<file path="src/rtl/panel_scan_sequencer.sv">
// panel_scan_sequencer: row / PWM scan controller for one LED panel driver stage.
// Emits brightness shift/load, per-step LED value load, serial shift and
// panel latch strobes in a fixed cycle-exact order. Every output is a flop
// fed from the next-state decode, so output timing equals state timing.
module panel_scan_sequencer #(
    parameter int NUM_ROWS  = 16,
    parameter int ROW_BITS  = 4,
    parameter int SHIFT_LEN = 16,
    parameter int PWM_MAX   = 255,
    parameter int SETTLE    = 2
) (
    input  logic                clk,
    input  logic                reset,
    input  logic                enable,
    input  logic                brightness_reload,
    output logic                shift,
    output logic                load_led_vals,
    output logic                load_brightness,
    output logic [7:0]          pwm_time,
    output logic [ROW_BITS-1:0] active_row_addr,
    output logic                panel_latch,
    output logic                row_blank,
    output logic                frame_start,
    output logic                busy
);

    localparam int CNT_MAX = (SHIFT_LEN > SETTLE) ? SHIFT_LEN : SETTLE;
    localparam int CNT_W   = $clog2(CNT_MAX) + 1;

    localparam logic [CNT_W-1:0]    SHIFT_LAST  = CNT_W'(SHIFT_LEN - 1);
    localparam logic [CNT_W-1:0]    SETTLE_LAST = CNT_W'(SETTLE - 1);
    localparam logic [7:0]          PWM_LAST    = 8'(PWM_MAX);
    localparam logic [ROW_BITS-1:0] ROW_LAST    = ROW_BITS'(NUM_ROWS - 1);

    typedef enum logic [2:0] {
        ST_IDLE, ST_BR_SHIFT, ST_BR_LOAD, ST_ROW_SETUP,
        ST_LOAD, ST_SHIFT, ST_LATCH, ST_ROW_END
    } state_t;

    state_t              state_q, state_d;
    logic [CNT_W-1:0]    cnt_q;
    logic                bright_pending;
    logic                row_wrap;

    logic [ROW_BITS-1:0] row_d;
    logic [7:0]          pwm_d;
    logic                blank_d;
    logic                fs_d;

    assign row_wrap = (active_row_addr == ROW_LAST);

    // State register plus the in-state cycle counter (restarts on every state change)
    always_ff @(posedge clk) begin
        if (reset) begin
            state_q <= ST_IDLE;
            cnt_q   <= '0;
        end else begin
            state_q <= state_d;
            cnt_q   <= (state_d != state_q || state_q == ST_IDLE) ? '0 : cnt_q + 1'b1;
        end
    end

    // Next-state logic
    always_comb begin
        state_d = state_q;
        case (state_q)
            ST_IDLE:      if (enable) state_d = bright_pending ? ST_BR_SHIFT : ST_ROW_SETUP;
            ST_BR_SHIFT:  if (cnt_q == SHIFT_LAST) state_d = ST_BR_LOAD;
            ST_BR_LOAD:   state_d = ST_ROW_SETUP;
            ST_ROW_SETUP: if (cnt_q == SETTLE_LAST) state_d = ST_LOAD;
            ST_LOAD:      state_d = ST_SHIFT;
            ST_SHIFT:     if (cnt_q == SHIFT_LAST) state_d = ST_LATCH;
            ST_LATCH:     state_d = (pwm_time < PWM_LAST) ? ST_LOAD : ST_ROW_END;
            ST_ROW_END: begin
                // Brightness is only reloaded at a frame boundary (wrap to row 0)
                if (!enable)                        state_d = ST_IDLE;
                else if (row_wrap && bright_pending) state_d = ST_BR_SHIFT;
                else                                 state_d = ST_ROW_SETUP;
            end
            default:      state_d = ST_IDLE;
        endcase
    end

    // Output / datapath next values derived from the upcoming state
    always_comb begin
        row_d = active_row_addr;
        if (state_q == ST_ROW_END)
            row_d = row_wrap ? '0 : active_row_addr + 1'b1;

        // pwm_time holds through LOAD..LATCH and ROW_END; zero everywhere else
        pwm_d = '0;
        if (state_q == ST_LATCH && state_d == ST_LOAD)
            pwm_d = pwm_time + 8'd1;
        else if (state_d inside {ST_LOAD, ST_SHIFT, ST_LATCH, ST_ROW_END})
            pwm_d = pwm_time;

        // Panel lights only after the first latch of a row has presented data
        blank_d = row_blank;
        if (state_d inside {ST_IDLE, ST_BR_SHIFT, ST_BR_LOAD, ST_ROW_SETUP, ST_ROW_END})
            blank_d = 1'b1;
        else if (state_q == ST_LATCH)
            blank_d = 1'b0;

        fs_d = (state_d == ST_ROW_SETUP) && (state_q != ST_ROW_SETUP) && (row_d == '0);
    end

    // Registered outputs and the pending-brightness flag
    always_ff @(posedge clk) begin
        if (reset) begin
            shift           <= 1'b0;
            load_led_vals   <= 1'b0;
            load_brightness <= 1'b0;
            panel_latch     <= 1'b0;
            frame_start     <= 1'b0;
            busy            <= 1'b0;
            pwm_time        <= '0;
            active_row_addr <= '0;
            row_blank       <= 1'b1;
            bright_pending  <= 1'b1;
        end else begin
            shift           <= (state_d == ST_BR_SHIFT) || (state_d == ST_SHIFT);
            load_led_vals   <= (state_d == ST_LOAD);
            load_brightness <= (state_d == ST_BR_LOAD);
            panel_latch     <= (state_d == ST_LATCH);
            frame_start     <= fs_d;
            busy            <= (state_d != ST_IDLE);
            pwm_time        <= pwm_d;
            active_row_addr <= row_d;
            row_blank       <= blank_d;
            // A reload arriving in the very cycle the load happens stays pending
            bright_pending  <= brightness_reload | (bright_pending & (state_q != ST_BR_LOAD));
        end
    end

endmodule

</file>
<file path="config.mk">
export PLATFORM = asap7
export DESIGN_NAME = panel_scan_sequencer
export DESIGN_NICKNAME = d
export VERILOG_FILES = /design/src/rtl/panel_scan_sequencer.sv
export SDC_FILE = /design/constraint.sdc
export NUM_CORES = 1
export LEC_CHECK = 0
export ABC_AREA = 1
export BUFFER_PORTS_ARGS = -buffer_cell BUFx3_ASAP7_75t_R
export CAP_MARGIN = 25
export CORE_AREA = 1.2 1.2 7.5 7.7
export CORNER = BC
export DETAILED_ROUTE_END_ITERATION = 16
export DIE_AREA = 0 0 8.7 8.9
export GPL_ROUTABILITY_DRIVEN = 0
export PLACE_DENSITY = 0.83
export SYNTH_ARGS = -nofsm -noshare
export SYNTH_HDL_FRONTEND = slang
export SYNTH_SLANG_ARGS = --single-unit
</file>
<file path="constraint.sdc">
# times in ps, capacitances in fF
create_clock -name clk -period 490 [get_ports clk]
set_input_delay 98 -clock clk [delete_from_list [all_inputs] [get_ports clk]]
set_output_delay 98 -clock clk [all_outputs]
set_load 1 [all_outputs]
</file>
==> reports/metrics.yaml, run 1 <==
cts_buffer_depth: 2
ant_nets: 0
via_count: 1417
worst_pin_slew_ps: 72.3
grt.overflow.total: 0
pwr-share-clk: 0.151
num-fill-cells: 205
rsz0062_at_grt: "no"
ys_ff_latch: 28
yosys_warnings: 1
place_inst: 253
gr-usage-all-layers: 0.0601
yosys.area.top_type: "DFFHQNx1"
ys_types: 22
portBuffers: 22
holdPathStages: 1
avgViaCountPerCell: 5.54
endpoint_kind: "flip-flop"
yosysSeqAreaShare: 0.351
die_h_um: 8.90
hold_slack_ps: 42.4
syn2layout_area_growth_pct: 12.8
cts_tree: "built"
avgSynthCellArea_um2: 0.123
fp-row-count: 23
root_buffer: "BUFx2"
p_seq_frac: 0.500
dp_hpwl_um: 294
swShare: 0.370
crit_fanout: 6
route.detailed.drc: 0
syn_nets: 193
r2r_cells: 8
combPwrFrac: 0.349
cts_setup_buffers: 0
p_switching_uw: 80.2
clk_pin_slew_ps: 32
drt_pass1_iterations: 2
fin_skew_ps: 3.32
syn_area_um2: 23.2
hold_viol: 0
dieArea_um2: 77.4
powerDensity_mw_per_mm2: 8260
path_class: "flip-flop to flip-flop"
cap_violations: 0
min_period_over_period: 0.503
cts.sinks: 28
synthTopCellsByArea: "DFFHQNx1, NOR2x1, NAND2x1"
ctsHoldBuffers: 0
slew_violations: 0
nets: 216
routed_wl_um: 356
cp.required_ps: 520
hp-class: "flip-flop to flip-flop"
mostFrequentLayoutCells: "INVx1, DFFHQNx1, NOR2x1"
timing.slew.headroom: 0.774
drt-initial-drc-count: 33
cts_buffers: 3
grt_pass1_vias: 1382
grt_max_degree: 15
htreeDepth: 1
dr_wl_m3_um: 174
critical_path_arrival_ps: 276
n_antenna_cell: 0
start_util: 0.603
mostFrequentLayoutCell: "INVx1"
m4_wirelength_um: 29
fmax_ghz: 4.06
netlist.area_leader.share: 0.351
drt-wirelength-per-cell_um: 1.39
cts_resized: 0
layout-drive-gt1-share: 0.310
grt_pass1_wl_um: 599
clock_latency_ps: 37
core_region_area_um2: 38.6
static-leakage-power_nw: 16.2
fin_crit_ps: 247
ir_worst_vdd_v: 0.00277
die_w_um: 8.70
tns_ps: 0
synthCells: 189
outcome: "completed"
final_cells: 256
setup_viol: 0
drt-m2-wl_um: 145
p_int_uw: 136
timing.final.ws_setup_ps: 243
pin_count: 23
cp-start-kind: "flip-flop"
place_worst_setup_slack_ps: 232
==> area by class of cell <==
type | count | area [um^2] | area share
clock buffers | 3 | 0.219 | 0.00834
inverters | 37 | 1.71 | 0.0651
multi-input cells | 120 | 12.9 | 0.491
flip-flops and latches | 28 | 8.16 | 0.311
well taps | 46 | 1.34 | 0.0512
repair buffers | 22 | 1.92 | 0.0734
==> power groups by stage <==
stage / Combinational, mW / Sequential, mW / Clock (mW)
after detailed placement: 0.0758 / 0.112 / 0
after global routing: 0.0797 / 0.109 / 0.0354
after floorplan: 0.0756 / 0.105 / 0
final: 0.0756 / 0.108 / 0.0327
after CTS: 0.0761 / 0.108 / 0.0336
after global placement: 0.0744 / 0.112 / 0
==> synth_stat cells <==
cell and number:
INVx1 34, DFFHQNx1 28, NOR2x1 27, NAND2x1 22
AND2x2 19, AOI21x1 13, XOR2x2 10, OAI21x1 6
AND3x1 4, AO21x1 4, BUFx6f 3, INVx3 3
NAND3x1 2, NOR2x2 2, NOR3x1 2, NOR3x2 2
OA21x2 2, OR4x1 2, BUFx2 1, NAND3x2 1
OR2x2 1, OR3x1 1
==> sequential cells by signal (all words and copies together), names as in the netlist <==
signal,flops
bright_pending,1
load_led_vals,1
panel_latch,1
state_q,3
row_blank,1
active_row_addr,4
cnt_q,5
shift,1
pwm_time,8
frame_start,1
busy,1
load_brightness,1
==> routing by layer <==
| metal | share of wire | up-vias | global-route usage |
|---|---|---|---|
| M2 | 0.41 | 740 | 0.130 |
| M5 | 0.020 | 0 | 0.0157 |
| M7 | 0 | - | 0 |
| M6 | 0 | 0 | 0 |
| M1 | - | 606 | - |
| M4 | 0.081 | 13 | 0.0263 |
| M3 | 0.49 | 58 | 0.119 |
==> logic make-up after synthesis <==
| family | synth area share |
|---|---|
| XOR/XNOR | 0.0690 |
| flip-flops | 0.351 |
| AO/OA/AOI/OAI | 0.119 |
| buffers and inverters | 0.0954 |
| AND/OR/NAND/NOR | 0.365 |
==> critical path: stages (launching register included) <==
cell and delay [ps]:
DFFHQNx1 69, AND2x2 31, NAND2x1 20, AOI21x1 13
AOI21x1 32, NOR2x2 20, AOI21x1 28, NAND2x1 12
AOI21x1 11
==> metrics by stage <==
step / utilization / total power [mW] / area (um^2)
final: 0.680 / 0.217 / 26.2
after floorplan: - / 0.181 / 23.2
after detailed placement: 0.674 / 0.188 / 26.0
after global routing: 0.680 / 0.224 / 26.2
after CTS: 0.680 / 0.218 / 26.2
after global placement: 0.674 / 0.186 / 26.0
==> path summary, 6_finish.rpt <==
kind                     from          end  slack, ps
hold / removal    pwm_time[7]  pwm_time[7]         42
setup reg to reg   state_q[0]  pwm_time[1]        243
setup / recovery   state_q[0]  pwm_time[1]        243
hold reg to reg   pwm_time[7]  pwm_time[7]         42
Note: power is estimated with default switching activity, not from simulation.
==> run 2, diff against run 1 <==
Settings changed: ABC_AREA 1 to 0, PLACE_DENSITY 0.83 to 0.78.
Clock period 490 ps to 230 ps, I/O delays scaled along.
==> run 2 against run 1 <==
Net effect: sequential share of layout area grew 1.2 points; clock power up 140%; wire length is 2.0% higher; largest power group unchanged; register-to-register slack got worse by 230 ps; synthesized cell count down 9.0%; worst setup slack lost 230 ps; maximum frequency increased by 15%; synthesized area fell by 7.8%.
==> reports/metrics.yaml, run 2 <==
outcome: "completed"  # unchanged
syn_nets: 176  # was 193
r2r_cells: 6  # was 8
portBuffers: 22  # unchanged
cts_buffer_depth: 2  # unchanged
cap_violations: 0  # unchanged
cp-startpoint: "cnt_q[1]"  # was state_q[0]
drt-initial-drc-count: 88  # was 33
clock_latency_ps: 40  # was 37 ps
htreeDepth: 1  # unchanged
drt_pass1_iterations: 3  # was 2
ant_nets: 0  # unchanged
die_h_um: 8.90  # unchanged
die_w_um: 8.70  # unchanged
pin_count: 23  # unchanged
endpoint_kind: "flip-flop"  # unchanged
cp.required_ps: 261  # was 520 ps
crit_slowest_cell: "DFFHQNx1"  # unchanged
cts.sinks: 28  # unchanged
n_antenna_cell: 0  # unchanged
grt.overflow.total: 0  # unchanged
grt_pass1_vias: 1426  # was 1382
yosysSeqAreaShare: 0.381  # was 0.351
grt_pass1_wl_um: 621  # was 599 um
fp-row-count: 23  # unchanged
static-leakage-power_nw: 16.6  # was 16.2 nW
netlist.area_leader.share: 0.381  # was 0.351
cp_top_family: "simple AND/OR/NAND/NOR gates"  # was compound AO/OA/AOI/OAI gates
gr-usage-all-layers: 0.0605  # was 0.0601
fmax_ghz: 4.68  # was 4.06 GHz
hold_viol: 0  # unchanged
core_region_area_um2: 38.6  # unchanged
routed_wl_um: 363  # was 356 um
clk_pin_slew_ps: 37  # was 32 ps
avgViaCountPerCell: 6.25  # was 5.54
cp.depth: 6  # was 8
ys_types: 32  # was 22
tns_ps: 0  # unchanged
regMostFlops: "pwm_time"  # unchanged
setup_viol: 0  # unchanged
async_flop_share: 0  # unchanged
ir_worst_vdd_v: 0.00520  # was 0.00277 V
reg2reg_slack_ps: 16  # was 243 ps
cts_setup_buffers: 0  # unchanged
synthCells: 172  # was 189
cp-start-kind: "flip-flop"  # unchanged
cts_buffers: 3  # unchanged
dp_hpwl_um: 290  # was 294 um
reg.largest.list: "pwm_time: 8 flops, cnt_q: 5 flops, active_row_addr: 4 flops"  # unchanged
p_int_uw: 250  # was 136 uW
fin_skew_ps: 4.63  # was 3.32 ps
largest_reg_flops: 8  # unchanged
grt_max_degree: 19  # was 15
slew_violations: 0  # unchanged
min_period_over_period: 0.929  # was 0.503
route.detailed.drc: 0  # unchanged
mostFrequentLayoutCell: "BUFx3"  # was INVx1
worst_pin_slew_ps: 54.9  # was 72.3 ps
swShare: 0.296  # was 0.370
cts_tree: "built"  # unchanged
netlist_top_cells_count: "INVx1, DFFHQNx1, NOR2x1, AND3x1, OR3x1"  # was INVx1, DFFHQNx1, NOR2x1, NAND2x1, AND2x2
yosys_warnings: 1  # unchanged
path_class: "flip-flop to flip-flop"  # unchanged
syn2layout_area_growth_pct: 18.0  # was 12.8%
synth_ff_type: "DFFHQNx1"  # unchanged
avgSynthCellArea_um2: 0.125  # was 0.123 um^2
slowest_delay_ps: 54  # was 69 ps
post-synth-top-count-cell: "INVx1"  # unchanged
timing.critical_path.cells: "OR4x1, NOR3x1, OA22x2, AO32x1, XNOR2x1, AND4x2"  # was AND2x2, NAND2x1, AOI21x1, AOI21x1, NOR2x2, AOI21x1, NAND2x1, AOI21x1
root_buffer: "BUFx2"  # unchanged
ys_ff_latch: 28  # unchanged
p_seq_frac: 0.568  # was 0.500
dieArea_um2: 77.4  # unchanged
hp-class: "input pin to flip-flop"  # was flip-flop to flip-flop
yosys.area.top_type: "DFFHQNx1"  # unchanged
synthTopCellsByArea: "DFFHQNx1, INVx1, NOR2x1"  # was DFFHQNx1, NOR2x1, NAND2x1
cts_resized: 0  # unchanged
p_switching_uw: 105  # was 80.2 uW
mostFrequentLayoutCells: "BUFx3, INVx1, DFFHQNx1"  # was INVx1, DFFHQNx1, NOR2x1
ctsHoldBuffers: 0  # unchanged
start_util: 0.555  # was 0.603
endpoint: "cnt_q[2]"  # was pwm_time[1]
critical_path_arrival_ps: 245  # was 276 ps
place_inst: 244  # was 253
fin_crit_ps: 214  # was 247 ps
syn_area_um2: 21.4  # was 23.2 um^2
r2r-end: "cnt_q[2]"  # was pwm_time[1]
final_cells: 248  # was 256
nets: 207  # was 216
cp.buffers_inverters: 0  # unchanged
drt-wirelength-per-cell_um: 1.46  # was 1.39 um
crit_fanout: 5  # was 6
rr_startpoint: "cnt_q[1]"  # was state_q[0]
pwr-share-clk: 0.222  # was 0.151
via_count: 1550  # was 1417
powerDensity_mw_per_mm2: 14000  # was 8260 mW/mm^2
combPwrFrac: 0.211  # was 0.349
layout-drive-gt1-share: 0.312  # was 0.310
rsz0062_at_grt: "no"  # unchanged
timing.slew.headroom: 0.828  # was 0.774
-- run 2: cell types whose count changed in the layout (fill, tap and decap cells not counted), moves of 4 or more --
cell / before / now
OA211x2: 0 / 4
NOR2x1: 27 / 13
NAND2x1: 22 / 11
AND2x2: 19 / 5
XOR2x2: 10 / 1
AO21x1: 4 / 8
BUFx3: 22 / 32
OR3x1: 1 / 12
INVx1: 34 / 29
AND3x1: 4 / 12
AOI21x1: 13 / 7
-- run 2: worst min path at each step --
stage | startpoint | to | cells after the start
2_1_floorplan | pwm_time[7] | pwm_time[7] | 1
4_1_cts | brightness_reload | bright_pending | 2
6_report | brightness_reload | bright_pending | 2
3_5_place_dp | pwm_time[7] | pwm_time[7] | 1
5_1_grt | brightness_reload | bright_pending | 2
3_3_place_gp | pwm_time[7] | pwm_time[7] | 1
-- run 2: routing by layer --
metal  wire length (um)  track usage  vias to the layer above
M7                    0            0                        -
M6                    0            0                        0
M5                   15       0.0190                        0
M4                   20       0.0131                       19
M3                  179        0.124                       74
M2                  148        0.136                      819
M1                    -            -                      638
-- run 2: stage by stage --
stage | util | total power [mW] | setup WS [ps] | cell area [um^2] | hold slack (ps)
after floorplan | - | 0.271 | 1.02 | 21.4 | 37.3
after global placement | 0.648 | 0.283 | 21.1 | 25.0 | 39.0
after detailed placement | 0.648 | 0.283 | 17.6 | 25.0 | 39.8
after CTS | 0.655 | 0.356 | 16.3 | 25.3 | 19.6
after global routing | 0.655 | 0.366 | 7.91 | 25.3 | 18.4
final | 0.655 | 0.355 | 16.4 | 25.3 | 19.1
-- run 2: final cells by class --
class	instances	area (um^2)
clock buffers	3	0.219
clock inverters	1	0.0729
fillers	206	13.3
inverters	29	1.27
multi-input cells	109	11.4
flip-flops and latches	28	8.16
well taps	46	1.34
repair buffers	32	2.80
-- run 2: cell families (layout without fill, tap and decap cells) --
group	after synthesis	count (layout)	share of synthesized area
AND/OR/NAND/NOR	74	74	0.334
buffers and inverters	35	65	0.0865
AO/OA/AOI/OAI	31	31	0.167
flip-flops	28	28	0.381
XOR/XNOR	4	4	0.0306
-- run 2: power groups by stage --
stage	Clock [mW]	Sequential [mW]	Combinational, mW
after CTS	0.0800	0.201	0.0751
after detailed placement	0	0.208	0.0748
after global routing	0.0846	0.202	0.0787
after global placement	0	0.209	0.0742
final	0.0786	0.201	0.0747
after floorplan	0	0.206	0.0651
==> run 3, diff against run 2 <==
Settings changed: PLACE_DENSITY 0.78 to not set, PLACE_DENSITY_LB_ADDON set to 0.15.
Clock period 230 ps to 221 ps, I/O delays scaled along.
==> run 3 against run 2 <==
Net effect: die area unchanged; first-iteration DRC count down 65%; clock-buffer cell count stayed put; worst setup slack got worse by 6.5 ps; clock skew shrank 0.37 ps; global-route usage is 0.063 points higher; sequential cell count did not move; critical endpoint unchanged.
==> reports/metrics.yaml, run 3 (synthesis gave the netlist of run 2 again) <==
gr-usage-all-layers: 0.0612  # was 0.0605
static-leakage-power_nw: 16.9  # was 16.6 nW
fin_crit_ps: 211  # was 214 ps
mostFrequentLayoutCells: "BUFx3, INVx1, DFFHQNx1"  # unchanged
grt_max_degree: 17  # was 19
dr_wl_m3_um: 193  # was 179 um
route.detailed.drc: 0  # unchanged
portBuffers: 22  # unchanged
num-fill-cells: 221  # was 206
nets: 210  # was 207
p_switching_uw: 110  # was 105 uW
outcome: "completed"  # unchanged
min_period_over_period: 0.955  # was 0.929
largest_reg_flops: 8  # unchanged
p_int_uw: 261  # was 250 uW
grt_pass1_vias: 1548  # was 1426
hold_viol: 0  # unchanged
fmax_ghz: 4.74  # was 4.68 GHz
core_region_area_um2: 38.6  # unchanged
critical_path_arrival_ps: 242  # was 245 ps
worst_pin_slew_ps: 48.4  # was 54.9 ps
cp-start-kind: "flip-flop"  # unchanged
final_cell_area_um2: 25.5  # was 25.3 um^2
cp.required_ps: 252  # was 261 ps
final_cells: 251  # was 248
rsz0062_at_grt: "no"  # unchanged
timing.slew.headroom: 0.849  # was 0.828
mostFrequentLayoutCell: "BUFx3"  # unchanged
place_inst: 247  # was 244
dieArea_um2: 77.4  # unchanged
reg.largest.list: "pwm_time: 8 flops, cnt_q: 5 flops, active_row_addr: 4 flops"  # unchanged
drt-initial-drc-count: 31  # was 88
cts.sinks: 28  # unchanged
setup_viol: 0  # unchanged
holdPathStages: 2  # unchanged
grt.overflow.total: 0  # unchanged
grt_pass1_wl_um: 637  # was 621 um
powerDensity_mw_per_mm2: 14500  # was 14000 mW/mm^2
hp-class: "input pin to flip-flop"  # unchanged
regMostFlops: "pwm_time"  # unchanged
crit_fanout: 5  # unchanged
ctsHoldBuffers: 0  # unchanged
drt-wirelength-per-cell_um: 1.47  # was 1.46 um
drt-m2-wl_um: 142  # was 148 um
endpoint_kind: "flip-flop"  # unchanged
routed_wl_um: 369  # was 363 um
cts_tree: "built"  # unchanged
drt_pass1_iterations: 2  # was 3
cts_setup_buffers: 0  # unchanged
placed_area_um2: 25.2  # was 25.0 um^2
dp_hpwl_um: 299  # was 290 um
p_seq_frac: 0.558  # was 0.568
cap_violations: 0  # unchanged
cts_buffers: 3  # unchanged
fp-row-count: 23  # unchanged
swShare: 0.297  # was 0.296
htreeDepth: 1  # unchanged
path_class: "flip-flop to flip-flop"  # unchanged
pwr-share-clk: 0.222  # about the same
start_util: 0.555  # unchanged
combPwrFrac: 0.220  # was 0.211
pin_count: 23  # unchanged
layout-drive-gt1-share: 0.322  # was 0.312
slew_violations: 0  # unchanged
m4_wirelength_um: 23  # was 20 um
clock_latency_ps: 39  # was 40 ps
cts_buffer_depth: 2  # unchanged
syn2layout_area_growth_pct: 19.2  # was 18.0%
root_buffer: "BUFx2"  # unchanged
fin_skew_ps: 4.26  # was 4.63 ps
hold_slack_ps: 18.8  # was 19.1 ps
clk_pin_slew_ps: 37  # about the same
die_w_um: 8.70  # unchanged
die_h_um: 8.90  # unchanged
r2r_cells: 6  # unchanged
cts_resized: 0  # unchanged
power_uw: 371  # was 355 uW
n_antenna_cell: 0  # unchanged
via_count: 1556  # was 1550
ir_worst_vdd_v: 0.00499  # was 0.00520 V
avgViaCountPerCell: 6.20  # was 6.25
ant_nets: 0  # unchanged
## run 3: cell count changes in the layout (fill, tap and decap cells not counted)
cell,before,now
BUFx3,32,35
## run 3: power by group through the flow
| stage | Combinational [mW] | Sequential, mW | Clock [mW] |
|---|---|---|---|
| floorplan | 0.0678 | 0.214 | 0 |
| global placement | 0.0810 | 0.214 | 0 |
| detailed placement | 0.0817 | 0.214 | 0 |
| CTS | 0.0819 | 0.207 | 0.0823 |
| global route | 0.0858 | 0.207 | 0.0876 |
| finish | 0.0817 | 0.207 | 0.0824 |
## run 3: worst max-delay path, cell delays in order (launching register included)
cell and delay [ps]:
DFFHQNx1 46, OR3x1 28, OR4x1 30, OA22x2 22, AO32x1 29, XNOR2x1 18, AND4x2 28
## run 3: cell type report
cell class	instances	area (um^2)	share of cell area
inverters	29	1.27	0.0497
multi-input cells	109	11.4	0.447
clock inverters	1	0.0729	0.00286
flip-flops and latches	28	8.16	0.320
well taps	46	1.34	0.0525
clock buffers	3	0.219	0.00857
repair buffers	35	3.06	0.120
## run 3: final timing paths
check / from / endpoint / slack, ps
min reg2reg: pwm_time[7] / pwm_time[7] / 42
max reg2reg: pwm_time[2] / cnt_q[2] / 10
min: reset / state_q[1] / 19
max: pwm_time[2] / cnt_q[2] / 10
## run 3: through the flow
step | TNS (ps) | utilization | setup slack (ps)
CTS | 0 | 0.662 | 9.68
global route | 0 | 0.662 | 2.93
global placement | 0 | 0.654 | 14.5
detailed placement | 0 | 0.654 | 12.8
finish | 0 | 0.662 | 9.90
floorplan | -19.7 | - | -7.08
## run 3: per-layer routing
metal | vias up | track usage | share of wire
M1 | 644 | - | -
M2 | 828 | 0.124 | 0.38
M3 | 68 | 0.136 | 0.52
M4 | 16 | 0.0168 | 0.062
M5 | 0 | 0.0168 | 0.024
M6 | 0 | 0 | 0
M7 | - | 0 | 0
